## config.mk

```make
export PLATFORM = ihp-sg13g2
export DESIGN_NAME = inert_spi_serf
export DESIGN_NICKNAME = d
export VERILOG_FILES = /design/src/rtl/inert_serf_pkg.sv /design/src/rtl/spi_serf_sync.sv /design/src/rtl/inert_spi_serf.sv
export SDC_FILE = /design/constraint.sdc
export NUM_CORES = 1
export LEC_CHECK = 0
export ABC_AREA = 1
export BUFFER_PORTS_ARGS = -buffer_cell sg13g2_buf_2
export CAP_MARGIN = 10
export CORE_ASPECT_RATIO = 1.2
export CORE_UTILIZATION = 30
export DETAILED_ROUTE_END_ITERATION = 12
export PLACE_DENSITY = 0.51
export SLEW_MARGIN = 20
export SYNTH_ARGS = -nofsm -noshare
export SYNTH_HDL_FRONTEND = slang
export SYNTH_SLANG_ARGS = --single-unit
```

## constraint.sdc

```tcl
create_clock -name clk -period 2.4 [get_ports clk]
set_clock_uncertainty 0.2 [all_clocks]
set_input_delay 0.48 -clock clk [delete_from_list [all_inputs] [get_ports clk]]
set_output_delay 0.48 -clock clk [all_outputs]
set_load 0.01 [all_outputs]
```

## src/rtl/inert_serf_pkg.sv

```systemverilog
// ============================================================================
// Module   : inert_serf_pkg
// Brief    : Shared register map, INT enable bit and FSM encoding for inert_spi_serf.
// Revision : 1.0
// ============================================================================
`default_nettype none

package inert_serf_pkg;

    localparam logic [6:0] INT_CTRL_ADDR = 7'h0D;
    localparam logic [6:0] CFG_10_ADDR   = 7'h10;
    localparam logic [6:0] CFG_11_ADDR   = 7'h11;
    localparam logic [6:0] CFG_14_ADDR   = 7'h14;
    localparam logic [6:0] ROLL_L_ADDR   = 7'h24;
    localparam logic [6:0] ROLL_H_ADDR   = 7'h25;
    localparam logic [6:0] YAW_L_ADDR    = 7'h26;
    localparam logic [6:0] YAW_H_ADDR    = 7'h27;
    localparam logic [6:0] AY_L_ADDR     = 7'h2A;
    localparam logic [6:0] AY_H_ADDR     = 7'h2B;
    localparam logic [6:0] AZ_L_ADDR     = 7'h2C;
    localparam logic [6:0] AZ_H_ADDR     = 7'h2D;

    localparam int         INT_EN_BIT    = 1;
    localparam logic [4:0] BIT_CNT_SAT   = 5'd17;
    localparam logic [4:0] BIT_CNT_FRAME = 5'd16;
    localparam logic [4:0] BIT_CNT_BYTE  = 5'd7;

    typedef enum logic [1:0] {
        IDLE   = 2'd0,
        SHIFT  = 2'd1,
        COMMIT = 2'd2
    } serf_state_t;

endpackage

`default_nettype wire

```

## src/rtl/spi_serf_sync.sv

```systemverilog
// ============================================================================
// Module   : spi_serf_sync
// Brief    : Double-flop synchronizer plus edge detect for the SPI pins.
// Revision : 1.0
// ============================================================================
`default_nettype none

module spi_serf_sync (
    input  logic clk,
    input  logic rst_n,
    input  logic SS_n,
    input  logic SCLK,
    input  logic MOSI,
    output logic ss_fall,
    output logic ss_rise,
    output logic sclk_rise,
    output logic sclk_fall,
    output logic mosi_s
);

    // [0] and [1] are the metastability pair, [2] is the edge-detect history.
    logic [2:0] r_ss;
    logic [2:0] r_sclk;
    logic [1:0] r_mosi;

    // Select and clock reset to their idle-high level so reset release is not an edge.
    always_ff @(posedge clk or negedge rst_n) begin
        if (!rst_n) begin
            r_ss   <= 3'b111;
            r_sclk <= 3'b111;
            r_mosi <= 2'b00;
        end else begin
            r_ss   <= {r_ss[1:0], SS_n};
            r_sclk <= {r_sclk[1:0], SCLK};
            r_mosi <= {r_mosi[0], MOSI};
        end
    end

    assign ss_fall   =  r_ss[2]   & ~r_ss[1];
    assign ss_rise   = ~r_ss[2]   &  r_ss[1];
    assign sclk_rise = ~r_sclk[2] &  r_sclk[1];
    assign sclk_fall =  r_sclk[2] & ~r_sclk[1];
    assign mosi_s    =  r_mosi[1];

endmodule

`default_nettype wire

```

## src/rtl/inert_spi_serf.sv

```systemverilog
// ============================================================================
// Module   : inert_spi_serf
// Brief    : SPI responder modelling the eBike inertial sensor (regs, shadow words, INT).
//            Define INERT_SERF_PERIODIC_EN to self-generate updates every ODR_CYC clk.
// Revision : 1.0
// ============================================================================
`default_nettype none

module inert_spi_serf
    import inert_serf_pkg::*;
#(
    parameter logic [15:0] ODR_CYC = 16'd50000
) (
    input  logic        clk,
    input  logic        rst_n,
    input  logic        SS_n,
    input  logic        SCLK,
    input  logic        MOSI,
    input  logic        upd,
    input  logic [15:0] roll_rt,
    input  logic [15:0] yaw_rt,
    input  logic [15:0] AY,
    input  logic [15:0] AZ,
    output logic        MISO,
    output logic        INT
);

    serf_state_t r_state;
    serf_state_t w_state_nxt;

    logic        w_ss_fall;
    logic        w_ss_rise;
    logic        w_sclk_rise;
    logic        w_sclk_fall;
    logic        w_mosi_s;

    logic [4:0]  r_bit_cnt;
    logic [15:0] r_rx;
    logic [15:0] r_tx;
    logic [15:0] w_rx_nxt;
    logic [7:0]  w_rd_byte;
    logic        w_load_rd;

    logic [7:0]  r_int_ctrl;
    logic [7:0]  r_cfg10;
    logic [7:0]  r_cfg11;
    logic [7:0]  r_cfg14;
    logic [15:0] r_roll;
    logic [15:0] r_yaw;
    logic [15:0] r_ay;
    logic [15:0] r_az;
    logic        r_int;

    logic        w_upd;
    logic        w_commit_ok;
    logic        w_wr_en;
    logic        w_int_clr;

    spi_serf_sync u_sync (
        .clk       (clk),
        .rst_n     (rst_n),
        .SS_n      (SS_n),
        .SCLK      (SCLK),
        .MOSI      (MOSI),
        .ss_fall   (w_ss_fall),
        .ss_rise   (w_ss_rise),
        .sclk_rise (w_sclk_rise),
        .sclk_fall (w_sclk_fall),
        .mosi_s    (w_mosi_s)
    );

    generate
        if (ODR_CYC < 16'd2) begin : g_odr_check
            $error("ODR_CYC must be at least 2");
        end
    endgenerate

`ifdef INERT_SERF_PERIODIC_EN
    logic [15:0] r_odr_cnt;

    always_ff @(posedge clk or negedge rst_n) begin
        if (!rst_n) begin
            r_odr_cnt <= 16'd0;
        end else if (r_odr_cnt == ODR_CYC - 16'd1) begin
            r_odr_cnt <= 16'd0;
        end else begin
            r_odr_cnt <= r_odr_cnt + 16'd1;
        end
    end

    assign w_upd = (r_odr_cnt == ODR_CYC - 16'd1);
`else
    assign w_upd = upd;
`endif

    always_ff @(posedge clk or negedge rst_n) begin
        if (!rst_n) begin
            r_state <= IDLE;
        end else begin
            r_state <= w_state_nxt;
        end
    end

    always_comb begin
        w_state_nxt = r_state;
        case (r_state)
            IDLE:    if (w_ss_fall) w_state_nxt = SHIFT;
            SHIFT:   if (w_ss_rise) w_state_nxt = COMMIT;
            COMMIT:  w_state_nxt = IDLE;
            default: w_state_nxt = IDLE;
        endcase
    end

    // The 8th rise completes the command byte, so the read address is taken from
    // the post-shift value and the byte lands in tx before the 9th SCLK fall.
    assign w_rx_nxt  = {r_rx[14:0], w_mosi_s};
    assign w_load_rd = (r_state == SHIFT) && w_sclk_rise &&
                       (r_bit_cnt == BIT_CNT_BYTE) && w_rx_nxt[7];

    always_comb begin
        w_rd_byte = 8'h00;
        case (w_rx_nxt[6:0])
            INT_CTRL_ADDR: w_rd_byte = r_int_ctrl;
            CFG_10_ADDR:   w_rd_byte = r_cfg10;
            CFG_11_ADDR:   w_rd_byte = r_cfg11;
            CFG_14_ADDR:   w_rd_byte = r_cfg14;
            ROLL_L_ADDR:   w_rd_byte = r_roll[7:0];
            ROLL_H_ADDR:   w_rd_byte = r_roll[15:8];
            YAW_L_ADDR:    w_rd_byte = r_yaw[7:0];
            YAW_H_ADDR:    w_rd_byte = r_yaw[15:8];
            AY_L_ADDR:     w_rd_byte = r_ay[7:0];
            AY_H_ADDR:     w_rd_byte = r_ay[15:8];
            AZ_L_ADDR:     w_rd_byte = r_az[7:0];
            AZ_H_ADDR:     w_rd_byte = r_az[15:8];
            default:       w_rd_byte = 8'h00;
        endcase
    end

    always_ff @(posedge clk or negedge rst_n) begin
        if (!rst_n) begin
            r_bit_cnt <= 5'd0;
            r_rx      <= 16'h0000;
            r_tx      <= 16'h0000;
        end else begin
            case (r_state)
                IDLE: begin
                    if (w_ss_fall) begin
                        r_bit_cnt <= 5'd0;
                        r_tx      <= 16'h0000;
                    end
                end
                SHIFT: begin
                    if (w_sclk_rise) begin
                        r_rx <= w_rx_nxt;
                        if (r_bit_cnt != BIT_CNT_SAT) begin
                            r_bit_cnt <= r_bit_cnt + 5'd1;
                        end
                    end
                    if (w_load_rd) begin
                        r_tx[15:8] <= w_rd_byte;
                    end else if (w_sclk_fall) begin
                        r_tx <= {r_tx[14:0], 1'b0};
                    end
                end
                default: ;
            endcase
        end
    end

    // Frames that are short or over-long are discarded at commit.
    assign w_commit_ok = (r_state == COMMIT) && (r_bit_cnt == BIT_CNT_FRAME);
    assign w_wr_en     = w_commit_ok && !r_rx[15];
    assign w_int_clr   = w_commit_ok &&  r_rx[15] && (r_rx[14:8] == AZ_H_ADDR);

    always_ff @(posedge clk or negedge rst_n) begin
        if (!rst_n) begin
            r_int_ctrl <= 8'h00;
            r_cfg10    <= 8'h00;
            r_cfg11    <= 8'h00;
            r_cfg14    <= 8'h00;
        end else if (w_wr_en) begin
            case (r_rx[14:8])
                INT_CTRL_ADDR: r_int_ctrl <= r_rx[7:0];
                CFG_10_ADDR:   r_cfg10    <= r_rx[7:0];
                CFG_11_ADDR:   r_cfg11    <= r_rx[7:0];
                CFG_14_ADDR:   r_cfg14    <= r_rx[7:0];
                default: ;
            endcase
        end
    end

    always_ff @(posedge clk or negedge rst_n) begin
        if (!rst_n) begin
            r_roll <= 16'h0000;
            r_yaw  <= 16'h0000;
            r_ay   <= 16'h0000;
            r_az   <= 16'h0000;
        end else if (w_upd) begin
            r_roll <= roll_rt;
            r_yaw  <= yaw_rt;
            r_ay   <= AY;
            r_az   <= AZ;
        end
    end

    // A fresh sample must not be lost to a concurrent AZ_H read, so set beats clear.
    always_ff @(posedge clk or negedge rst_n) begin
        if (!rst_n) begin
            r_int <= 1'b0;
        end else if (w_upd && r_int_ctrl[INT_EN_BIT]) begin
            r_int <= 1'b1;
        end else if (w_int_clr) begin
            r_int <= 1'b0;
        end
    end

    assign MISO = ~SS_n & r_tx[15];
    assign INT  = r_int;

endmodule

`default_nettype wire
```

Word-level counts from Yosys, hierarchy flattened. Cells that the tools add are included.

Logic and storage cells: 93. Input port bits: 70. Register bits after elaboration: 144. Output and inout bits: 2.

Reduce and logical (&&, ||, !) cells: 21. Equal/unequal tests: 29. $add $sub $neg: 1. Bitwise operators: 10. Muxes and demuxes: 15.

Operator list (number): $pmux W8 S12 (1); $eq A7 B6 Y1 const B (9); $eq A7 B5 Y1 const B (6); $mux W16 (2); $pmux W16 S2 (1); $mux W8 (2); $mux W5 (3); $eq A7 B4 Y1 const B (2); $reduce_and A2 Y1 (6); $pmux W5 S2 (1); $logic_and A1 B1 Y1 (8); $ne A2 B1 Y1 const B (4); $reduce_and A4 Y1 (2); $add A5 B1 Y5 const B (1); $and A1 B1 Y1 (5); $eq A5 B3 Y1 const B (1); $eq A5 B5 Y1 const B (1); $ne A5 B5 Y1 const B (1); $not A1 Y1 (5); $mux W2 (2); $ne A2 B2 Y1 const B (2); $pmux W2 S2 (1); $reduce_bool A2 Y1 (2); $ne A3 B2 Y1 const B (1); 6 further kinds (7).

Longest topological paths before layout. Gate-level depths: netlist of run 1.

Depth in word-level cells: 7. Depth in mapped cells: 11. Depth with buffers taken out: 11.

Modules after synthesis. Synthesis of run 1 repeated with hierarchy kept, for this count alone.

Cell total of the unflattened synthesis: 702. Area total of the unflattened synthesis: 12120.2 µm².

Modules (own cells, without submodules): inert_spi_serf (cells each 684, area an instance 11644.8 µm², times used 1, sequential area each 6270.6 µm²); spi_serf_sync (cells each 18, area an instance 475.4 µm², times used 1, sequential area each 391.9 µm²).

Worst setup path before layout of run 1. No wires, ideal clock.

Path kind: input to register. Start: input upd. End: register r_ay[0]. Setup time: 0.122 ns. Required time: 2.078 ns. Path buffers: 2. Path slack: 1.049 ns. Data arrival time: 1.029 ns. Stages on the path: 3. Path through: buf_1 > buf_1 > mux2_1.

RTL lines: start, declared (line inert_spi_serf.sv:19) `input logic upd,`; end signal, assigned (line inert_spi_serf.sv:196) `r_ay <= 16'h0000;`; end signal, assigned (line inert_spi_serf.sv:201) `r_ay <= AY;`; end, declared (line inert_spi_serf.sv:50) `logic [15:0] r_ay;`.

No word-level cell between the ends.

Final worst setup path of run 1.
Start: input SS_n. End: output MISO.

Cells in the longest elaborated chain, start to end: 2.

Ends and longest elaborated chain: start, declared (line inert_spi_serf.sv:16) `input logic SS_n,`; $not A1 Y1 (line inert_spi_serf.sv:217) `assign MISO = ~SS_n & r_tx[15];`; $and A1 B1 Y1 (line inert_spi_serf.sv:217); end, declared (line inert_spi_serf.sv:24) `output logic MISO,`.

Every way passes these cells.

==> results by group, run 1 <==
Status
  – Status: finished with violations
  – Failing checks: hold timing, fanout limit

Routing
  – DR WL/cell: 29.8 um
  – Metal2 wire length: 12900 um
  – Via count: 5206
  – Vias per cell: 6.24
  – Top Metal Used: Metal5
  – Initial DRT Pass Iterations: 4
  – Number of DRC markers in iteration 0: 209
  – Post-route ant nets: 0
  – Final wirelength: 24800 um
  – Metal4 WL: 604 um
  – DRC: 0
  – Metal3 wire length: 11300 um

Clocking
  – Clock buffer depth: 3
  – Post-CTS sizing: 0
  – H-tree Lvls: 5
  – Root Buffer: buf_8
  – TritonCTS buffer count: 49
  – Clk sink count: 136
  – Worst skew pair latency: 0.37 ns
  – CTS tree: done
  – Setup repair bufs after CTS: 0
  – Clock transition at path regs: 0.02 ns

Yosys
  – Synth top area share: 57.4%
  – Synthesis Warnings: 1
  – Syn Inst Count: 662
  – Synth area leader: dfrbpq_1
  – Area contributors post-synth: dfrbpq_1, mux2_1, nand2_1, nand3_1, o21ai_1
  – Sequential-to-total area share from yosys stat: 57.4%
  – Syn Nets: 732
  – Mean Syn Cell Area: 17.5 um2
  – Netlist cell types: 23
  – Syn Std Cell Area: 11600 um2
  – Seq cells post-synth: 136

STA
  – RSZ-0062 raised after global routing: no
  – Final slew viol count: 0
  – Hold Vio Cnt, Final: 2
  – Max-fanout violation count: 1
  – Fin worst setup slack: 0.666 ns
  – Min Hold Slack: -0.00547 ns
  – # setup viols final: 0
  – Final TNS setup: 0 ns
  – Tcrit/Tclk final: 72.3%
  – Maximum clock rate: 577 MHz
  – Fin crit period: 1.73 ns
  – Max_slew headroom: 81.0%
  – Worst-Margin Slew: 0.477 ns

Finish
  – Seq. cell area: 6660 um2
  – Share of layout cells above drive strength 1: 17.3%
  – Core Util, Final: 37.3%
  – # diodes: 0
  – Area of the multi-input gates: 4400 um2
  – Layout area overhead: 21.7%
  – Fillers: 2382
  – Nets: 898

Worst setup path
  – Crit Path Max Fanout: 2
  – CP arrival: 1.05 ns
  – CP startpoint kind: input port
  – CP most frequent cell: buf_2
  – Critical path required time: 1.72 ns
  – R2R setup slack: 0.72 ns
  – Worst path cell trace: dlygate4sd3_1, buf_2, nor2b_1, buf_2
  – Slowest CP cell: dlygate4sd3_1
  – Setup CP Type: in -> out
  – CP endpoint kind: output port
  – CP peak stage delay: 0.36 ns

Pwr
  – Leak Pwr: 1570 nW
  – Total power: 6.93 mW
  – Power per cell area: 491 nW/um2
  – VDD IR max: 11200 uV

Floorplanning
  – Tap Count: 0
  – Die Height: 250 um
  – Die Width: 215 um
  – I/O Pins: 72
  – # rows: 56
  – Starting Density: 30.6%
  – Die area: 53700 um2
  – Core region area: 37900 um2

Global routing
  – Global-route wire length before repair: 38100 um
  – Vias in the first global route: 5563
  – Largest net degree at the start of global routing: 17
  – Gr usage total: 6.38%
  – Initial antenna violation count: 0
  – Remaining global-route overflow: 0

Flow run
  – Max Cap Viol: 0

Place
  – HPWL after detailed placement: 19100 um
  – Port Buffers: 71
  – Routability cong.: 0.500
  – Dpl ws: 0.743 ns

Min path
  – Hold crit path type: reg -> reg
-- critical path, delay by kind of cell --
family	cells	cell delay (ns)
simple gates	1	0.05
buf+inv	3	0.53
-- state kept, by name (all words and copies together), names as in the netlist, 5 cells and up --
signal	flops
r_cfg10	8
r_ay	16
r_yaw	16
r_az	16
r_cfg14	8
r_roll	16
r_tx	8
r_bit_cnt	5
r_cfg11	8
r_int_ctrl	8
r_rx	16
-- through the flow --
stage	instances	area [um2]	hold WS [ns]
6_report	834	14100	-0.00547
5_1_grt	834	14100	0.00744
4_1_cts	833	14100	0.000726
3_5_place_dp	773	12500	-0.0158
3_3_place_gp	773	12500	-0.0157
2_1_floorplan	662	11600	-0.0164
-- cell families (layout without fill, tap and decap cells) --
logic type      after synthesis  count (layout)  share of synthesized area [%]
flops                       136             136                           57.4
buf+inv                      81             253                           4.71
compound gates               74              74                           5.80
mux                          57              57                           8.91
simple gates                314             314                           23.2
-- metal layers --
layer	up-vias	GRT usage [%]
Metal5	-	0
Metal2	2374	15.3
Metal1	2728	-
Metal4	2	0
Metal3	102	10.6
-- cell type report --
cell class,count,share of cell area [%]
Sequential cell,136,47.2
Multi-Input combinational cell,445,31.1
Clock buffer,49,10.6
Timing Repair Buffer,150,8.94
Inverter,46,1.82
Clock inverter,8,0.308
-- Yosys cell counts --
master and n:
inv_2 4, buf_1 19, nor4_2 1, buf_4 1
dfrbpq_1 136, nor3_1 6, nor2_1 48, a21oi_1 14
nor2_2 4, buf_2 15, nand2_2 7, nor4_1 1
nor2b_1 4, nor2b_2 1, nand2_1 120, o21ai_1 59
nand3_1 70, a22oi_1 1, inv_1 42, mux2_1 57
nand4_1 49, nand3b_1 1, nor3_2 2
-- cell usage in the layout, fill, tap and decap left out, drive strengths merged --
master / Yosys / routed
nand3: 70 / 70
nand3b: 1 / 1
nand4: 49 / 49
nor2: 52 / 52
nand2: 127 / 127
dlygate4sd3: 0 / 4
nor2b: 5 / 5
o21ai: 59 / 59
a21oi: 14 / 14
nor4: 2 / 2
nor3: 8 / 8
dfrbpq: 136 / 136
a22oi: 1 / 1
buf: 35 / 195
inv: 46 / 54
mux2: 57 / 57
-- path summary, 6_finish.rpt --
path                                   from          endpoint  depth (start not counted)
max                                    SS_n              MISO                          4
min reg2reg                u_sync.r_sclk[0]  u_sync.r_sclk[1]                          0
max in group asynchronous             rst_n          r_ay[10]                          4
min in group asynchronous             rst_n          r_tx[11]                          1
max reg2reg                         r_rx[4]          r_tx[14]                         11
min                        u_sync.r_sclk[0]  u_sync.r_sclk[1]                          0
-- report_power, final --
group,internal [mW],switching [mW]
combinational,0.217,0.466
clock,1.98,0.835
sequential,3.31,0.117
-- timing repair --
item                                   4_1_cts  5_1_grt
hold buffers                                 3        1
endpoints found under the hold margin        3        1
setup endpoints to repair                    0        0
No activity file was read; power rests on OpenSTA's default activity.
==> run 2: changes to the inputs <==
Clock period 2.4 ns to 1.6 ns, I/O delays scaled along.
==> run 2 against run 1 <==
The flow still finishes with violations (hold timing, fanout limit). Non-clock buffer count rose by 93. Cell area rose by 10%. Sequential share of layout area fell by 4.3 points. Die area did not move. Utilization rose by 3.8 points. Clock power rose by 49%. Count of clock-buffer cells in the layout did not move. Largest cell class unchanged. Largest power group unchanged.
==> results by group, run 2 (synthesized netlist as in run 1, its figures left out) <==
Clocking
  – Clock buffer depth: 3 (unchanged)
  – Worst skew pair latency: 0.37 ns (about the same)
  – Root Buffer: buf_8
  – Clk sink count: 136 (unchanged)
  – CTS tree: done
  – H-tree Lvls: 5 (unchanged)
  – Clock transition at path regs: 0.02 ns (about the same)
  – TritonCTS buffer count: 49 (unchanged)

STA
  – RSZ-0062 raised after global routing: yes
  – Final slew viol count: 0 (unchanged)
  – Hold Vio Cnt, Final: 1 (-1)
  – Max_slew headroom: 90.5% (+9.6 points)
  – # setup viols final: 0 (unchanged)
  – Final TNS setup: 0 ns (unchanged)
  – Maximum clock rate: 676 MHz
  – Tcrit/Tclk final: 92.5%
  – Fin crit period: 1.48 ns
  – Max-fanout violation count: 1 (unchanged)
  – Fin worst setup slack: 0.120 ns (-0.545 ns)
  – Min Hold Slack: -0.000137 ns (+0.00533 ns)
  – Worst-Margin Slew: 0.237 ns (-0.240 ns)

Floorplanning
  – # rows: 56 (unchanged)
  – Core region area: 37900 um2 (unchanged)
  – Die area: 53700 um2 (unchanged)
  – Die Height: 250 um (unchanged)
  – Tap Count: 0 (unchanged)
  – I/O Pins: 72 (unchanged)
  – Starting Density: 30.6% (unchanged)
  – Die Width: 215 um (unchanged)

Finish
  – Share of layout cells above drive strength 1: 19.5% (+2.3 points)
  – Commonest non-fill, non-tap cell in the layout: dfrbpq_1
  – Most frequent cells in the layout: dfrbpq_1, nand2_1, buf_2
  – Nets: 991 (+10%)
  – # diodes: 0 (unchanged)
  – Final cell count without fillers: 927 (+11%)
  – Fillers: 2312 (-2.9%)
  – Layout area overhead: 34.1%

Global routing
  – Metal4 usage: 0% (unchanged)
  – Metal3 usage: 10.4% (-0.19 points)
  – Initial antenna violation count: 0 (unchanged)
  – Vias in the first global route: 5784 (+4.0%)
  – Metal2 Use GR: 16.7% (+1.4 points)
  – Global-route wire length before repair: 39500 um (+3.8%)
  – Remaining global-route overflow: 0 (unchanged)
  – Largest net degree at the start of global routing: 17 (unchanged)
  – GRT busiest layer: Metal2
  – Gr usage total: 6.63% (+0.25 points)

Pwr
  – Switching Share: 20.3% (-0.11 points)
  – Net Sw Power: 2.17 mW (+53%)
  – Int Power: 8.49 mW (+54%)
  – Clock Power Share: 39.5% (-1.2 points)
  – Power per cell area: 685 nW/um2 (+39%)
  – Leak Pwr: 1510 nW (-4.0%)
  – Total power: 10.7 mW (+54%)
  – Power share of the sequential group: 48.4% (-1.1 points)
  – Comb pwr share: 12.1% (+2.2 points)
  – VDD IR max: 33300 uV (+200%)

Place
  – Port Buffers: 71 (unchanged)
  – Dpl ws: -0.0338 ns (-0.777 ns)
  – HPWL after detailed placement: 19500 um (+2.0%)
  – Routability cong.: 0.492 (-1.5%)
  – Placed insts: 794 (+2.7%)

Routing
  – Metal2 wire length: 14300 um (+11%)
  – Metal4 WL: 428 um (-29%)
  – Number of DRC markers in iteration 0: 308 (+47%)
  – Via count: 5484 (+5.3%)
  – Final wirelength: 25800 um (+3.9%)
  – Initial DRT Pass Iterations: 5 (+1)
  – Post-route ant nets: 0 (unchanged)
  – Metal3 wire length: 11100 um (-2.1%)
  – DR WL/cell: 27.8 um (-6.5%)
  – DRC: 0 (unchanged)
  – Vias per cell: 5.92 (-5.2%)

Status
  – Failing checks: hold timing, fanout limit
  – Status: finished with violations

Worst setup path
  – CP startpoint kind: register
  – Worst path cell trace: inv_2, nand2_1, inv_1, buf_2, nand4_1, nand2_1, nor2_1, nand3_1, nand2_1, nand2_1
  – CP peak stage delay: 0.21 ns (-0.15 ns)
  – Slowest CP cell: dfrbpq_1
  – CP arrival: 1.53 ns (+0.48 ns)
  – Critical path required time: 1.65 ns (-0.07 ns)
  – Crit Path Max Fanout: 8 (+6)
  – CP most frequent cell: nand2_1
  – CP endpoint kind: register
  – Setup CP Type: reg -> reg

Flow run
  – Max Cap Viol: 0 (unchanged)

Min path
  – Hold crit path type: reg -> reg
run 2: cell count changes in the layout (fill, tap and decap cells not counted), sizes merged:
cell | before | now
buf | 195 | 224
dlygate4sd3 | 4 | 68
run 2: per-layer routing:
layer,share of wire [%],vias up
Metal5,0,-
Metal4,1.7,0
Metal3,43,70
Metal2,55,2502
Metal1,-,2912
run 2: final timing paths:
check	endpoint	cells after the start	slack (ns)	startpoint
worst min-delay path	u_sync.r_ss[1]	0	-0.0001	u_sync.r_ss[0]
worst max-delay path	r_tx[14]	10	0.12	r_rx[0]
worst max register to register	r_tx[14]	10	0.12	r_rx[0]
max in group asynchronous	r_rx[3]	3	0.74	rst_n
min in group asynchronous	r_int_ctrl[4]	2	0.16	rst_n
worst min register to register	u_sync.r_ss[1]	0	-0.0001	u_sync.r_ss[0]
run 2: area by class of cell:
class | instances | area, um2 | share of cell area, %
clock inverter | 8 | 43.5 | 0.280
inverter | 46 | 258 | 1.66
sequential | 136 | 6670 | 42.8
timing repair buffer | 243 | 2670 | 17.2
clock buffer | 49 | 1500 | 9.67
multi-input combinational | 445 | 4410 | 28.4
run 2: stage by stage:
| step | area [um2] | util (%) | hold WS [ns] |
|---|---|---|---|
| after floorplan | 11600 | - | -0.0164 |
| after global placement | 12800 | 33.7 | -0.00892 |
| after detailed placement | 12800 | 33.7 | -0.0146 |
| after CTS | 15400 | 40.8 | 0.00630 |
| after global routing | 15600 | 41.1 | 0.0150 |
| final | 15600 | 41.1 | -0.000137 |
run 2: critical path: cells and delay by family (launching register included):
kind	cells	cell delay, ns
buffers and inverters	3	0.36
and+or+nand+nor	7	0.58
DFF	1	0.21
run 2: power groups by stage:
stage                     combinational [mW]  sequential (mW)  clock [mW]
after global routing                    1.42             5.20        4.42
after floorplan                        0.689             5.11           0
after CTS                               1.23             5.16        4.24
after detailed placement                1.12             5.19           0
after global placement                  1.12             5.19           0
final                                   1.29             5.16        4.21
run 2: timing repair:
action,in CTS,in global routing
setup buffers,1,7
pin swaps,0,6
resized for setup,0,13
hold endpoints to repair,68,0
hold buffers,68,0
endpoints found under the setup margin,3,9
==> run 3: changes to the inputs <==
Settings changed: CTS_BUF_LIST set to sg13g2_buf_16, RECOVER_POWER set to 50.
==> run 3 against run 2 <==
The run still ends with hold timing, fanout limit unresolved. Cell area rose by 2.5%. Sequential cell count is the same. Via count decreased by 1.1%. Final cell count is 1.6% lower. Combinational power down 5%. Setup slack worse by 0.024 ns. Sequential power about the same. Critical path depth did not move. Sequential share of layout area is 1.0 points lower. Routed wire length fell by 0.35%. Power up 16%. Utilization is 1.0 points higher. Critical path type unchanged. Largest cell class unchanged.
==> results by group, run 3 (synthesized netlist as in run 1, its figures left out) <==
Status
  – Status: finished with violations
  – Failing checks: hold timing, fanout limit

Clocking
  – H-tree Lvls: 5 (unchanged)
  – Clock transition at path regs: 0.02 ns (about the same)
  – Clk sink count: 136 (unchanged)
  – CTS tree: done
  – Clock buffer depth: 3 (unchanged)
  – Root Buffer: buf_16
  – Worst skew pair latency: 0.29 ns (-0.08 ns)
  – TritonCTS buffer count: 49 (unchanged)

STA
  – Tcrit/Tclk final: 94.0% (+1.5 points)
  – # setup viols final: 0 (unchanged)
  – Fin crit period: 1.50 ns (+0.0239 ns)
  – Hold Vio Cnt, Final: 1 (unchanged)
  – Max_slew headroom: 90.4% (-0.14 points)
  – Min Hold Slack: -0.000966 ns (-0.000828 ns)
  – Final slew viol count: 0 (unchanged)
  – Worst-Margin Slew: 0.241 ns (+0.00359 ns)
  – Max-fanout violation count: 1 (unchanged)
  – RSZ-0062 raised after global routing: no
  – Maximum clock rate: 665 MHz (-1.6%)
  – Final TNS setup: 0 ns (unchanged)

Pwr
  – VDD IR max: 20800 uV (-38%)
  – Clock Power Share: 48.1% (+8.6 points)
  – Comb pwr share: 9.9% (-2.2 points)
  – Power share of the sequential group: 42.0% (-6.4 points)
  – Power per cell area: 772 nW/um2 (+13%)
  – Leak Pwr: 1500 nW (-0.74%)
  – Switching Share: 19.6% (-0.76 points)
  – Total power: 12.3 mW (+16%)
  – Net Sw Power: 2.41 mW (+11%)
  – Int Power: 9.90 mW (+17%)

Finish
  – Share of layout cells above drive strength 1: 18.0% (-1.5 points)
  – Most frequent cells in the layout: dfrbpq_1, nand2_1, buf_2
  – # diodes: 0 (unchanged)
  – Commonest non-fill, non-tap cell in the layout: dfrbpq_1
  – Final cell count without fillers: 912 (-1.6%)
  – Nets: 976 (-1.5%)
  – Layout area overhead: 37.5%

Floorplanning
  – Die area: 53700 um2 (unchanged)
  – Die Height: 250 um (unchanged)
  – I/O Pins: 72 (unchanged)
  – Die Width: 215 um (unchanged)
  – Tap Count: 0 (unchanged)
  – # rows: 56 (unchanged)
  – Core region area: 37900 um2 (unchanged)
  – Starting Density: 30.6% (unchanged)

Routing
  – Top Metal Used: Metal4
  – Metal3 wire length: 11100 um (-0.16%)
  – Post-route ant nets: 0 (unchanged)
  – Via count: 5423 (-1.1%)
  – Number of DRC markers in iteration 0: 320 (+3.9%)
  – Final wirelength: 25700 um (-0.35%)
  – Initial DRT Pass Iterations: 4 (-1)
  – DR WL/cell: 28.2 um (+1.3%)
  – Vias per cell: 5.95 (+0.51%)
  – Metal4 WL: 328 um (-23%)
  – DRC: 0 (unchanged)
  – Metal2 wire length: 14300 um (+0.18%)

Place
  – Routability cong.: 0.492 (unchanged)
  – HPWL after detailed placement: 19500 um (unchanged)
  – Placed insts: 794 (unchanged)
  – Port Buffers: 71 (unchanged)

Worst setup path
  – CP peak stage delay: 0.21 ns (about the same)
  – CP most frequent cell: nand3_1
  – Slowest CP cell: dfrbpq_1
  – Crit Path Max Fanout: 8 (unchanged)
  – Critical path required time: 1.57 ns (-0.08 ns)
  – Worst reg-to-reg path cell count: 10 (unchanged)
  – CP arrival: 1.47 ns (-0.06 ns)
  – Top delay family on crit path: simple AND/OR/NAND/NOR gates
  – CP startpoint kind: register
  – Setup CP Type: reg -> reg
  – Buf+Inv Stages, Crit Path: 3 (unchanged)
  – CP endpoint kind: register
  – Worst path cell trace: inv_1, nor3_2, buf_4, buf_1, nand3_1, nand3_1, nor2_1, nand3_1, nand2_1, nand2_1
  – WP depth: 10 (unchanged)

Flow run
  – Max Cap Viol: 0 (unchanged)

Global routing
  – Gr usage total: 6.60% (-0.027 points)
  – Global-route wire length before repair: 39300 um (-0.53%)
  – Remaining global-route overflow: 0 (unchanged)
  – Vias in the first global route: 5725 (-1.0%)
  – Largest net degree at the start of global routing: 17 (unchanged)
  – Initial antenna violation count: 0 (unchanged)

Min path
  – Hold crit path type: reg -> reg
  – Worst Hold Depth: 0 (unchanged)
## run 3: cell count changes in the layout (fill, tap and decap cells not counted), sizes merged
cell	change
dlygate4sd3	-12
buf	-3
## run 3: per-layer routing
layer   vias up  track usage [%]
Metal1     2881                -
Metal2     2465             16.6
Metal3       77             10.4
Metal4        0                0
Metal5        -                0
## run 3: final timing paths
path	from	slack, ns	to
max reg2reg	r_rx[4]	0.1	r_tx[14]
max	r_rx[4]	0.1	r_tx[14]
min	u_sync.r_sclk[0]	-0.001	u_sync.r_sclk[1]
min in group asynchronous	rst_n	0.34	r_tx[10]
min reg2reg	u_sync.r_sclk[0]	-0.001	u_sync.r_sclk[1]
max in group asynchronous	rst_n	0.49	r_state[1]
## run 3: area by class of cell
cell class / instances / area, um2
clock buffers: 49 / 2220
flip-flops and latches: 136 / 6670
inverters: 46 / 258
multi-input cells: 445 / 4410
fillers: 2278 / 21900
clock inverters: 8 / 43.5
repair buffers: 228 / 2350
## run 3: power groups by stage
stage / logic, mW / clock network (mW) / registers (mW)
final: 1.22 / 5.92 / 5.17
after global routing: 1.35 / 6.15 / 5.21
after CTS: 1.21 / 5.97 / 5.17
after detailed placement: 1.12 / 0 / 5.19
after global placement: 1.12 / 0 / 5.19
after floorplan: 0.689 / 0 / 5.11
## run 3: timing repair
item,CTS,global route
endpoints found under the hold margin,53,3
gates cloned,0,0
endpoints found under the setup margin,3,8
hold buffers,53,3
setup buffers,1,4
pin swaps,0,5
resized for setup,0,11
## run 3: worst reg2reg max path: stages (launching register included)
cell	delay, ns
dfrbpq_1	0.21
inv_1	0.06
nor3_2	0.19
buf_4	0.20
buf_1	0.14
nand3_1	0.10
nand3_1	0.08
nor2_1	0.05
nand3_1	0.06
nand2_1	0.06
nand2_1	0.04
## run 3: metrics by stage
step | hold slack (ns) | util (%) | setup slack (ns) | area [um2]
after floorplan | -0.0164 | - | 0.332 | 11600
after global placement | -0.00892 | 33.7 | -0.0737 | 12800
after detailed placement | -0.0146 | 33.7 | -0.0338 | 12800
after CTS | 0.00114 | 42.0 | 0.0159 | 15900
after global routing | 0.00177 | 42.1 | 0.00425 | 16000
final | -0.000966 | 42.1 | 0.0965 | 16000
